===== config.mk =====
export PLATFORM = asap7
export DESIGN_NAME = uart_rx_ctrl
export DESIGN_NICKNAME = d
export VERILOG_FILES = /design/src/rtl/uart_rx_pkg.sv /design/src/rtl/uart_rx_fifo.sv /design/src/rtl/uart_rx_ctrl.sv
export SDC_FILE = /design/constraint.sdc
export NUM_CORES = 1
export LEC_CHECK = 0
export BUFFER_PORTS_ARGS = -buffer_cell BUFx2_ASAP7_75t_R
export CAP_MARGIN = 0
export CORE_MARGIN = 1.5
export CORE_UTILIZATION = 54
export CORNER = WC
export CTS_CLUSTER_DIAMETER = 25
export DETAILED_ROUTE_END_ITERATION = 8
export PLACE_DENSITY_LB_ADDON = 0.12
export SYNTH_ARGS = -nofsm -noshare
export SYNTH_HDL_FRONTEND = slang
export SYNTH_SLANG_ARGS = --single-unit

===== constraint.sdc =====
# times in ps, capacitances in fF
create_clock -name CLK -period 381 [get_ports CLK]
set_input_delay 57.15 -clock CLK [delete_from_list [all_inputs] [get_ports CLK]]
set_output_delay 57.15 -clock CLK [all_outputs]
set_load 10 [all_outputs]

===== src/rtl/uart_rx_pkg.sv =====
// Shared definitions for the UART receive controller: config FSM states and legal oversampling ratios.
package uart_rx_pkg;

    typedef enum logic [1:0] {
        CFG_IDLE  = 2'd0,
        CFG_PEND  = 2'd1,
        CFG_APPLY = 2'd2
    } cfg_state_e;

    localparam logic [5:0] PRESCALE_8  = 6'd8;
    localparam logic [5:0] PRESCALE_16 = 6'd16;
    localparam logic [5:0] PRESCALE_32 = 6'd32;

    function automatic logic prescale_legal(input logic [5:0] p);
        return (p == PRESCALE_8) || (p == PRESCALE_16) || (p == PRESCALE_32);
    endfunction

endpackage


===== src/rtl/uart_rx_fifo.sv =====
// Receive word buffer: power-of-two circular FIFO with show-ahead read port and occupancy count.
module uart_rx_fifo #(
    parameter int DATA_WIDTH = 8,
    parameter int FIFO_DEPTH = 4
) (
    input  logic                          CLK,
    input  logic                          RST,
    input  logic                          wr_valid_i,
    input  logic [DATA_WIDTH-1:0]         wr_data_i,
    input  logic                          rd_ready_i,
    output logic                          rd_valid_o,
    output logic [DATA_WIDTH-1:0]         rd_data_o,
    output logic [$clog2(FIFO_DEPTH):0]   count_o,
    output logic                          full_o
);
    localparam int AW = $clog2(FIFO_DEPTH);
    localparam int CW = AW + 1;
    localparam logic [CW-1:0] DEPTH_C = CW'(FIFO_DEPTH);

    logic [DATA_WIDTH-1:0] mem [FIFO_DEPTH];
    logic [AW-1:0]         wr_ptr_q, rd_ptr_q;
    logic [CW-1:0]         count_q, count_d;
    logic                  push, pop;

    assign full_o     = (count_q == DEPTH_C);
    assign rd_valid_o = (count_q != '0);
    assign pop        = rd_ready_i && rd_valid_o;
    // A pop in the same cycle frees the slot, so a full buffer still accepts the word.
    assign push       = wr_valid_i && (!full_o || pop);
    assign rd_data_o  = rd_valid_o ? mem[rd_ptr_q] : '0;

    always_comb begin
        count_d = count_q;
        case ({push, pop})
            2'b10:   count_d = count_q + 1'b1;
            2'b01:   count_d = count_q - 1'b1;
            default: count_d = count_q;
        endcase
    end

    always_ff @(posedge CLK) begin
        if (RST) begin
            wr_ptr_q <= '0;
            rd_ptr_q <= '0;
            count_q  <= '0;
        end else begin
            if (push) wr_ptr_q <= wr_ptr_q + 1'b1;
            if (pop)  rd_ptr_q <= rd_ptr_q + 1'b1;
            count_q <= count_d;
        end
    end

    always_ff @(posedge CLK) begin
        if (push) mem[wr_ptr_q] <= wr_data_i;
    end

    assign count_o = count_q;

endmodule


===== src/rtl/uart_rx_ctrl.sv =====
// UART receive controller: deferred config apply FSM, receive buffer and error tracking.
// Error counters are built only when UART_RX_CTRL_ERR_CNT_EN is defined; otherwise the count ports read 0.
module uart_rx_ctrl
    import uart_rx_pkg::*;
#(
    parameter int DATA_WIDTH = 8,
    parameter int FIFO_DEPTH = 4
) (
    input  logic                          CLK,
    input  logic                          RST,
    input  logic                          cfg_wr,
    input  logic [5:0]                    cfg_prescale,
    input  logic                          cfg_par_en,
    input  logic                          cfg_par_typ,
    output logic                          cfg_busy,
    output logic                          cfg_done,
    output logic                          cfg_err,
    output logic [5:0]                    prescale,
    output logic                          PAR_EN,
    output logic                          PAR_TYP,
    input  logic                          rx_busy,
    input  logic                          Data_Valid,
    input  logic [DATA_WIDTH-1:0]         P_DATA,
    input  logic                          par_err,
    input  logic                          stp_err,
    output logic                          rd_valid,
    output logic [DATA_WIDTH-1:0]         rd_data,
    input  logic                          rd_ready,
    output logic [$clog2(FIFO_DEPTH):0]   fifo_count,
    output logic                          ovr_err,
    input  logic                          err_clr,
    output logic [7:0]                    par_err_cnt,
    output logic [7:0]                    stp_err_cnt
);
    cfg_state_e state_q;
    logic [5:0] sh_ps_q, prescale_q;
    logic       sh_pe_q, sh_pt_q, par_en_q, par_typ_q;
    logic       busy_q, done_q, err_q, ovr_q, ovr_d;
    logic       wr_legal, fifo_full;

    assign wr_legal = cfg_wr && prescale_legal(cfg_prescale);

    // The applied values change on the edge that first sees rx_busy low, so they never move mid-frame.
    always_ff @(posedge CLK) begin
        if (RST) begin
            state_q    <= CFG_IDLE;
            sh_ps_q    <= '0;
            sh_pe_q    <= 1'b0;
            sh_pt_q    <= 1'b0;
            prescale_q <= PRESCALE_8;
            par_en_q   <= 1'b0;
            par_typ_q  <= 1'b0;
            busy_q     <= 1'b0;
            done_q     <= 1'b0;
            err_q      <= 1'b0;
        end else begin
            done_q <= 1'b0;
            err_q  <= 1'b0;
            case (state_q)
                CFG_IDLE: begin
                    if (wr_legal) begin
                        sh_ps_q <= cfg_prescale;
                        sh_pe_q <= cfg_par_en;
                        sh_pt_q <= cfg_par_typ;
                        state_q <= CFG_PEND;
                        busy_q  <= 1'b1;
                    end else if (cfg_wr) begin
                        err_q <= 1'b1;
                    end
                end
                CFG_PEND: begin
                    if (wr_legal) begin
                        sh_ps_q <= cfg_prescale;
                        sh_pe_q <= cfg_par_en;
                        sh_pt_q <= cfg_par_typ;
                    end else if (cfg_wr) begin
                        err_q <= 1'b1;
                    end
                    if (!rx_busy) begin
                        prescale_q <= wr_legal ? cfg_prescale : sh_ps_q;
                        par_en_q   <= wr_legal ? cfg_par_en   : sh_pe_q;
                        par_typ_q  <= wr_legal ? cfg_par_typ  : sh_pt_q;
                        done_q     <= 1'b1;
                        state_q    <= CFG_APPLY;
                    end
                end
                default: begin
                    state_q <= CFG_IDLE;
                    busy_q  <= 1'b0;
                end
            endcase
        end
    end

    assign cfg_busy = busy_q;
    assign cfg_done = done_q;
    assign cfg_err  = err_q;
    assign prescale = prescale_q;
    assign PAR_EN   = par_en_q;
    assign PAR_TYP  = par_typ_q;

    uart_rx_fifo #(
        .DATA_WIDTH (DATA_WIDTH),
        .FIFO_DEPTH (FIFO_DEPTH)
    ) u_fifo (
        .CLK        (CLK),
        .RST        (RST),
        .wr_valid_i (Data_Valid),
        .wr_data_i  (P_DATA),
        .rd_ready_i (rd_ready),
        .rd_valid_o (rd_valid),
        .rd_data_o  (rd_data),
        .count_o    (fifo_count),
        .full_o     (fifo_full)
    );

    // A word is dropped only when full and nothing is popped in the same cycle.
    always_comb begin
        ovr_d = ovr_q;
        if (Data_Valid && fifo_full && !rd_ready) ovr_d = 1'b1;
        if (err_clr) ovr_d = 1'b0;
    end

    always_ff @(posedge CLK) begin
        if (RST) ovr_q <= 1'b0;
        else     ovr_q <= ovr_d;
    end

    assign ovr_err = ovr_q;

`ifdef UART_RX_CTRL_ERR_CNT_EN
    logic [7:0] par_cnt_q, stp_cnt_q;

    always_ff @(posedge CLK) begin
        if (RST || err_clr) begin
            par_cnt_q <= '0;
            stp_cnt_q <= '0;
        end else begin
            if (par_err && (par_cnt_q != 8'hFF)) par_cnt_q <= par_cnt_q + 8'd1;
            if (stp_err && (stp_cnt_q != 8'hFF)) stp_cnt_q <= stp_cnt_q + 8'd1;
        end
    end

    assign par_err_cnt = par_cnt_q;
    assign stp_err_cnt = stp_cnt_q;
`else
    logic unused_err;
    assign unused_err  = par_err ^ stp_err;
    assign par_err_cnt = '0;
    assign stp_err_cnt = '0;
`endif

endmodule


==> results of run 1 <==
cell usage in the layout, fill, tap and decap left out, types with 10 or more instances in the layout:
| master | instances |
|---|---|
| AND2x2 | 16 |
| AND3x1 | 25 |
| AO21x1 | 39 |
| AOI21x1 | 18 |
| BUFx2 | 67 |
| BUFx6f | 21 |
| DFFHQNx1 | 62 |
| INVx1 | 49 |
| NAND2x1 | 22 |
| OA211x2 | 19 |
| OA21x2 | 18 |
| OR3x1 | 10 |
| TIELOx1 | 16 |
final timing paths:
| kind | start | to | slack, ps | depth (start not counted) |
|---|---|---|---|---|
| min | cfg_par_typ | sh_pt_q | 10 | 3 |
| max | flip-flop | rd_data[3] | -72 | 5 |
| min reg2reg | ovr_err | ovr_err | 85 | 1 |
| max reg2reg | u_fifo.count_o[1] | u_fifo.mem[3][1] | 4 | 7 |
synthesized netlist by cell type (all sizes together):
cell type | n | area share
NAND2 | 25 | 0.049
AND5 | 2 | 0.0050
OAI21 | 4 | 0.010
NAND3 | 1 | 0.0034
XOR2 | 2 | 0.0069
OA211 | 19 | 0.048
OA21 | 18 | 0.039
OR2 | 2 | 0.0038
AND3 | 25 | 0.047
AOI211 | 8 | 0.030
OAI22 | 1 | 0.0031
OR4 | 2 | 0.0044
AO21 | 42 | 0.080
XNOR2 | 2 | 0.0069
OR3 | 10 | 0.019
AOI221 | 1 | 0.0044
AND4 | 9 | 0.020
AND2 | 16 | 0.030
AOI21 | 18 | 0.045
DFFHQN | 63 | 0.39
TIELO | 1 | 0.00094
NOR2 | 8 | 0.015
BUF | 40 | 0.079
INV | 52 | 0.049
NOR3 | 2 | 0.0069
flip-flops by register name (all words and copies together) (netlist names), named ones only:
name	count
cfg_err	1
sh_pt_q	1
cfg_done	1
sh_pe_q	1
PAR_EN	1
u_fifo.rd_ptr_q	2
sh_ps_q	6
cfg_busy	1
u_fifo.count_o	3
u_fifo.wr_ptr_q	2
u_fifo.mem	32
PAR_TYP	1
state_q	2
ovr_err	1
prescale	6
metal layers:
metal,global-route usage,up-vias
M1,-,1367
M2,0.163,1708
M3,0.129,190
M4,0.0341,38
M5,0.0234,0
M6,0,0
M7,0,-
stage by stage:
| stage | area (um^2) | TNS, ps | cells | utilization | worst slack (ps) |
|---|---|---|---|---|---|
| floorplan | 47.3 | 0 | 388 | - | 9.58 |
| global placement | 50.3 | 0 | 477 | 0.612 | 19.5 |
| detailed placement | 50.3 | 0 | 477 | 0.612 | 18.0 |
| CTS | 54.4 | -539 | 507 | 0.662 | -58.9 |
| global route | 56.1 | -730 | 517 | 0.682 | -90.1 |
| finish | 56.1 | -556 | 517 | 0.682 | -72.3 |
layout make-up:
type / count / share of cell area
clock buffers: 15 / 0.0330
multi-input cells: 217 / 0.397
flip-flops and latches: 63 / 0.328
tie cells: 16 / 0.0125
repair buffers: 88 / 0.153
inverters: 52 / 0.0419
well taps: 66 / 0.0343
report_power, final:
group,internal [uW],switching [uW],total [uW]
Combinational,47.7,56.3,105
Clock,67.3,53.1,120
Sequential,188,11.0,199
repair_timing:
| item | 4_1_cts | 5_1_grt |
|---|---|---|
| setup endpoints to repair | 12 | 34 |
| hold buffers | 11 | 0 |
| setup buffers | 4 | 7 |
| resized for setup | 44 | 22 |
| cloned | 0 | 4 |
| endpoints found under the hold margin | 18 | 0 |
| pin swaps | 1 | 8 |
cells by family (layout without fill, tap and decap cells):
group	Yosys count	in the layout	share of synthesized area
buf+inv	92	155	0.128
simple gates	102	102	0.203
compound gates	111	111	0.259
flops	63	63	0.394
other cells	1	16	0.000939
xor+xnor	4	4	0.0138
critical path, delay by kind of cell (launching register included):
family	cells	cell delay, ps
buffers and inverters	3	106
flip-flops	1	105
AO/OA/AOI/OAI	2	90
==> out/qor.csv, run 1 <==
metric;value;unit
clk_latency;94;ps
tritoncts;built;
fin_skew;9.68;ps
crit_slowest_cell;DFFHQNx2;
rsz0062_at_grt;yes;
nNetsFinal;472;
drt_iter0_drc;56;
startpoint_type;flip-flop;
clk_pin_slew;48;ps
slew_violations;0;
clock-sinks;63;
avgSynthCellArea;0.125;um^2
start_util;0.566;
drt-m2-wl;354;um
grt_overflow_total;0;
cp_cell_sequence;BUFx3 -> BUFx12f -> OA211x2 -> OA21x2 -> BUFx6f;
antennaDiodeCount;0;
tightestPinTransition;142;ps
wl_m4;98;um
grt_pass1_wl;1400;um
netlist_instances;373;
cts-buffers-inserted;9;
ios;65;
yosysSeqAreaShare;0.394;
die_w;12.3;um
n_fill_cell;471;
drt-total-wl;892;um
cellPowerDensity;7560;nW/um^2
p_leak;0.759;uW
ant_nets;0;
cp_slowest_stage_delay;105;ps
ir_worst_vdd;2.37;mV
die_height;12.3;um
max_cap_violations;0;
crit_arrival;396;ps
cts_max_path_buffers;2;
hold_viol_final;0;
row_count;33;
htree_num_levels;3;
min_period_over_period;1.19;
cp_max_fo;16;
setup.worst_path.end_class;primary output;
min_path_type;primary input to flip-flop;
dr.pass1.iters;3;
fin_crit;453;ps
cts_root_buf;BUFx2;
holdWs;10.1;ps
synth-seq-cells;63;
crit_type;flip-flop to primary output;
core_area;82.3;um^2
total_power;424;uW
relSlewSlack;0.557;
setup_slack;-72.3;ps
via_per_inst;6.39;
grt_pass1_vias;3060;
routabilityCongestion;0.530;
synth_warnings;1;
wire_per_inst;1.73;um
die_area;151;um^2
drc;0;
cp.required;324;ps
clock.fmax;2210;MHz
synth.distinct_cells;31;
synth.cell_area;46.6;um^2
setup_viol_count_final;8;
hpwlAfterDp;607;um
io_buffer_count;46;
drive_gt1_frac;0.381;
regArea;18.4;um^2
multi_input_area;22.3;um^2
top_layer_used;M5;
wl_m3;410;um
track_usage;0.0710;
failed_checks;negative setup slack;
grt_max_degree;33;
area_delta_synth_final;20.3;%
status;finished, violations left;
vias;3303;
(Power assumes the default switching activity.)
==> inputs of run 2 (changes only) <==
--- a/config.mk
+++ b/config.mk
@@ -7,8 +7,10 @@
 export LEC_CHECK = 0
 export BUFFER_PORTS_ARGS = -buffer_cell BUFx2_ASAP7_75t_R
 export CAP_MARGIN = 0
+export CELL_PAD_IN_SITES_DETAIL_PLACEMENT = 0
+export CELL_PAD_IN_SITES_GLOBAL_PLACEMENT = 1
 export CORE_MARGIN = 1.5
-export CORE_UTILIZATION = 54
+export CORE_UTILIZATION = 47
 export CORNER = WC
 export CTS_CLUSTER_DIAMETER = 25
 export DETAILED_ROUTE_END_ITERATION = 8
==> constraint.sdc (replaced) <==
# times in ps, capacitances in fF
create_clock -name CLK -period 560 [get_ports CLK]
set_input_delay 84 -clock CLK [delete_from_list [all_inputs] [get_ports CLK]]
set_output_delay 84 -clock CLK [all_outputs]
set_load 10 [all_outputs]
==> run 2 against run 1 <==
Effect of this change: the run now ends clean; combinational power is 41% lower; sequential power down 32%; global-route usage is 0.66 points lower; wire length shrank 4.4%; clock power shrank 45%; flip-flop and latch count unchanged; first-iteration DRC count rose by 7.1%; count of clock-buffer cells in the layout shrank 1; sequential share of layout area grew 3.6 points; design area down 9.7%; register-to-register slack improved by 140 ps.
==> out/qor.csv, run 2 (same netlist as run 1, synthesis figures left out) <==
metric;value;unit;change
tritoncts;built;;
row_count;36;;+9.1%
cellPowerDensity;5210;nW/um^2;-31%
grt_max_degree;33;;unchanged
layout_common_cells;DFFHQNx1 (61), BUFx2 (60), INVx1 (52);;
crit_type;flip-flop to primary output;;
ir_worst_vdd;1.93;mV;-19%
final_common_cell;DFFHQNx1;;
n_fill_cell;570;;+21%
htree_num_levels;3;;unchanged
start_util;0.482;;-0.0839
track_usage;0.0645;;-0.00659
fin_skew;9.95;ps;+0.265 ps
die_w;13.0;um;+5.4%
fin_crit;536;ps;
slew_violations;0;;unchanged
crit_arrival;452;ps;+56 ps
grt_overflow_total;0;;unchanged
relSlewSlack;0.236;;-0.321
clk_latency;93;ps;about the same
clock-sinks;63;;unchanged
cts_root_buf;BUFx2;;
via_per_inst;6.41;;+0.29%
clock.fmax;1870;MHz;
cts-buffers-inserted;9;;unchanged
dr.pass1.iters;4;;+1
area_delta_synth_final;8.64;%;
routabilityCongestion;0.530;;about the same
setup_tns;0;ps;+556 ps
p_leak;0.595;uW;-22%
die_area;168;um^2;+11%
min_path_type;primary input to flip-flop;;
ios;65;;unchanged
hpwlAfterDp;611;um;+0.58%
grt_pass1_wl;1390;um;-0.21%
postCtsSetupBuffers;0;;-4
largest_register;u_fifo.mem;;
max_cap_violations;0;;unchanged
status;complete, no violations;;
ant_nets;0;;unchanged
drc;0;;unchanged
antennaDiodeCount;0;;unchanged
largest_reg_flops;32;;unchanged
cp_max_fo;32;;+16
min_period_over_period;0.957;;
nNetsFinal;432;;-8.5%
grt_pass1_vias;2994;;-2.2%
wire_per_inst;1.76;um;+2.1%
drive_gt1_frac;0.316;;-0.0658
hold_viol_final;0;;unchanged
drt_iter0_drc;60;;+7.1%
core_area;96.6;um^2;+17%
setup.worst_path.end_class;primary output;;
clk_pin_slew;50;ps;+2 ps
io_buffer_count;46;;unchanged
vias;3101;;-6.1%
tightestPinTransition;244;ps;+103 ps
cp.required;476;ps;+152 ps
setup_viol_count_final;0;;-8
cts_max_path_buffers;2;;unchanged
startpoint_type;flip-flop;;
rsz0062_at_grt;no;;
die_height;13.0;um;+5.4%
holdWs;17.1;ps;+7.02 ps
drt-total-wl;853;um;-4.4%
-- run 2: metrics by stage --
stage               std cells  total power, uW  cell area, um^2  setup slack, ps  utilization
floorplan                 388              197             47.3              174            -
global placement          467              202             49.1              115        0.508
detailed placement        467              203             49.1              119        0.508
CTS                       484              265             50.6             8.56        0.524
global route              484              273             50.6             1.41        0.524
finish                    484              264             50.6             24.2        0.524
-- run 2: final cells by class --
cell class,count,area [um^2],area share
multi-input combinational,217,22.2,0.439
sequential,63,18.4,0.364
timing repair buffer,48,3.50,0.0691
inverter,52,2.27,0.0449
tap,72,2.10,0.0415
clock buffer,14,1.28,0.0253
tie,16,0.700,0.0138
clock inverter,2,0.146,0.00288
-- run 2: repair_timing --
action	CTS	global route
hold endpoints to repair	1	0
hold buffers	1	0
setup endpoints to repair	0	8
resized for setup	0	2
-- run 2: worst paths after layout --
| kind | start | endpoint | slack, ps | cells past startpoint |
|---|---|---|---|---|
| worst max-delay path | flip-flop | rd_data[0] | 24 | 3 |
| worst min-delay path | cfg_wr | cfg_err | 17 | 2 |
| worst max register to register | u_fifo.count_o[1] | u_fifo.mem[0][6] | 139 | 4 |
| worst min register to register | ovr_err | ovr_err | 86 | 1 |
-- run 2: power breakdown --
part | leakage (uW) | internal [uW] | switching, uW
logic | 0.397 | 25.9 | 35.5
registers | 0.176 | 128 | 8.20
clock network | 0.0219 | 29.5 | 36.1
total | 0.595 | 183 | 79.8
-- run 2: critical path: stages (launching register included) --
cell	delay [ps]
DFFHQNx3	185
OA211x2	80
OA21x2	38
BUFx2	54
-- run 2: metal layers --
metal / global-route usage / vias up / wire length (um)
M1: - / 1288 / -
M2: 0.152 / 1633 / 371
M3: 0.117 / 139 / 378
M4: 0.0198 / 41 / 66
M5: 0.0274 / 0 / 38
M6: 0 / 0 / 0
M7: 0 / - / 0
==> inputs of run 3 (changes only) <==
--- a/config.mk
+++ b/config.mk
@@ -9,7 +9,7 @@
 export CAP_MARGIN = 0
 export CELL_PAD_IN_SITES_DETAIL_PLACEMENT = 0
 export CELL_PAD_IN_SITES_GLOBAL_PLACEMENT = 1
-export CORE_MARGIN = 1.5
+export CORE_MARGIN = 1
 export CORE_UTILIZATION = 47
 export CORNER = WC
 export CTS_CLUSTER_DIAMETER = 25
==> run 3 against run 2 <==
Effect of this change: clock skew fell by 0.94 ps; design area is 0.46% lower; critical path depth did not move; worst setup slack got worse by 1.7 ps; worst hold slack improved by 3.4 ps; die area decreased by 15%; first-iteration DRC count up 60%; flip-flop and latch count unchanged; utilization is essentially flat; sequential power is essentially flat; largest power group unchanged.
==> out/qor.csv, run 3 (same netlist as run 1, synthesis figures left out) <==
metric;value;unit;change
die_height;12.0;um;-7.7%
clk_latency;91;ps;about the same
relSlewSlack;0.225;;-0.0114
largest_register;u_fifo.mem;;
grt_pass1_wl;1340;um;-4.2%
io_buffer_count;46;;unchanged
setup_slack;22.4;ps;-1.72 ps
postCtsSetupBuffers;0;;unchanged
track_usage;0.0745;;+0.0100
clk_pin_slew;46;ps;-4 ps
cp.required;476;ps;about the same
core_area;96.1;um^2;-0.54%
m2_usage;0.169;;+0.0169
dr.pass1.iters;3;;-1
fin_skew;9.01;ps;-0.942 ps
cts_root_buf;BUFx2;;
wire_per_inst;1.70;um;-3.7%
r2r_start;u_fifo.count_o[2];;
grt_pass1_vias;2994;;unchanged
cp_cell_sequence;OA211x2 -> OA21x2 -> BUFx2;;
busiest_layer;M2;;
largest_reg_flops;32;;unchanged
ant_nets;0;;unchanged
hold_end;cfg_err;;
area_delta_synth_final;8.13;%;
fin_crit;538;ps;+1.72 ps
cts-buffers-inserted;9;;unchanged
slew_violations;0;;unchanged
cp_slowest_stage_delay;184;ps;about the same
rsz0062_at_grt;no;;
vias;3079;;-0.71%
clock-sinks;63;;unchanged
status;complete, no violations;;
final_common_cell;DFFHQNx1;;
routabilityCongestion;0.528;;-0.30%
nNetsFinal;432;;unchanged
whs_path_depth;2;;unchanged
hpwlAfterDp;562;um;-8.0%
ir_worst_vdd;1.76;mV;-8.9%
ff2ff_path_depth;4;;unchanged
drt-total-wl;818;um;-4.1%
total_power;256;uW;-2.8%
hold_viol_final;0;;unchanged
max_cap_violations;0;;unchanged
startpoint_type;flip-flop;;
htree_num_levels;3;;unchanged
crit_arrival;454;ps;+2 ps
layout_common_cells;DFFHQNx1 (61), BUFx2 (58), INVx1 (52);;
tritoncts;built;;
drive_gt1_frac;0.312;;-0.00334
cts_max_path_buffers;2;;unchanged
via_per_inst;6.39;;-0.30%
use_m4;0.0259;;+0.00611
setup_tns;0;ps;unchanged
antennaDiodeCount;0;;unchanged
die_w;12.0;um;-7.7%
drc;0;;unchanged
cellPowerDensity;5080;nW/um^2;-2.4%
clock.fmax;1860;MHz;-0.32%
worstHoldStart;cfg_wr;;
die_area;143;um^2;-15%
min_path_type;primary input to flip-flop;;
row_count;36;;unchanged
reg2reg_slack;142;ps;+3 ps
crit_type;flip-flop to primary output;;
crit_slowest_cell;DFFHQNx3;;
grt_overflow_total;0;;unchanged
r2r-end;u_fifo.mem[3][7];;
min_period_over_period;0.960;;+0.00308
cp_max_fo;32;;unchanged
ios;65;;unchanged
start_util;0.485;;+0.00264
tightestPinTransition;248;ps;+3.66 ps
setup_viol_count_final;0;;unchanged
use_m3;0.137;;+0.0199
p_leak;0.590;uW;-0.83%
setup.worst_path.end_class;primary output;;
drt_iter0_drc;96;;+60%
dp_slack;118;ps;-0.661 ps
grt_max_degree;33;;unchanged
## run 3: timing repair
item                       4_1_cts  5_1_grt
hold endpoints to repair         1        0
gates resized for setup          0        2
hold buffers                     1        0
setup endpoints to repair        0        8
## run 3: metrics by stage
step | util | cells | cell area, um^2 | hold slack [ps]
2_1_floorplan | - | 388 | 47.3 | 77.8
3_3_place_gp | 0.511 | 467 | 49.1 | 86.4
3_5_place_dp | 0.511 | 467 | 49.1 | 86.8
4_1_cts | 0.524 | 482 | 50.4 | 16.3
5_1_grt | 0.525 | 482 | 50.4 | 11.0
6_report | 0.525 | 482 | 50.4 | 20.5
## run 3: how the worst max path moves through the flow
stage / startpoint / end / slack [ps] / cells after the start
final: flip-flop / rd_data[1] / 22 / 3
after CTS: flip-flop / rd_data[1] / 9 / 4
after global placement: flip-flop / rd_data[5] / 118 / 4
after floorplan: u_fifo.count_o[1] / rd_data[0] / 174 / 4
after detailed placement: flip-flop / rd_data[1] / 118 / 4
after global routing: flip-flop / rd_data[5] / 3 / 4
## run 3: critical path: cells and delay by family (launching register included)
kind / cells / cell delay (ps)
buffers and inverters: 1 / 54
flip-flops: 1 / 184
AO/OA/AOI/OAI: 2 / 119
## run 3: metal layers
layer  vias to the layer above  wire length, um
M5                           0               40
M4                          44               73
M2                        1610              338
M1                        1286                -
M7                           -                0
M3                         139              366
M6                           0                0
## run 3: power breakdown
part / internal, uW / switching (uW)
logic: 26.0 / 35.5
clock network: 24.0 / 34.0
registers: 128 / 8.12
total: 178 / 77.7
## run 3: area by class of cell
class / count / area [um^2]
clock buffer: 14 / 1.20
fill: 554 / 45.7
inverter: 52 / 2.27
multi-input combinational: 217 / 22.2
sequential: 63 / 18.4
tap: 72 / 2.10
tie: 16 / 0.700
timing repair buffer: 48 / 3.50
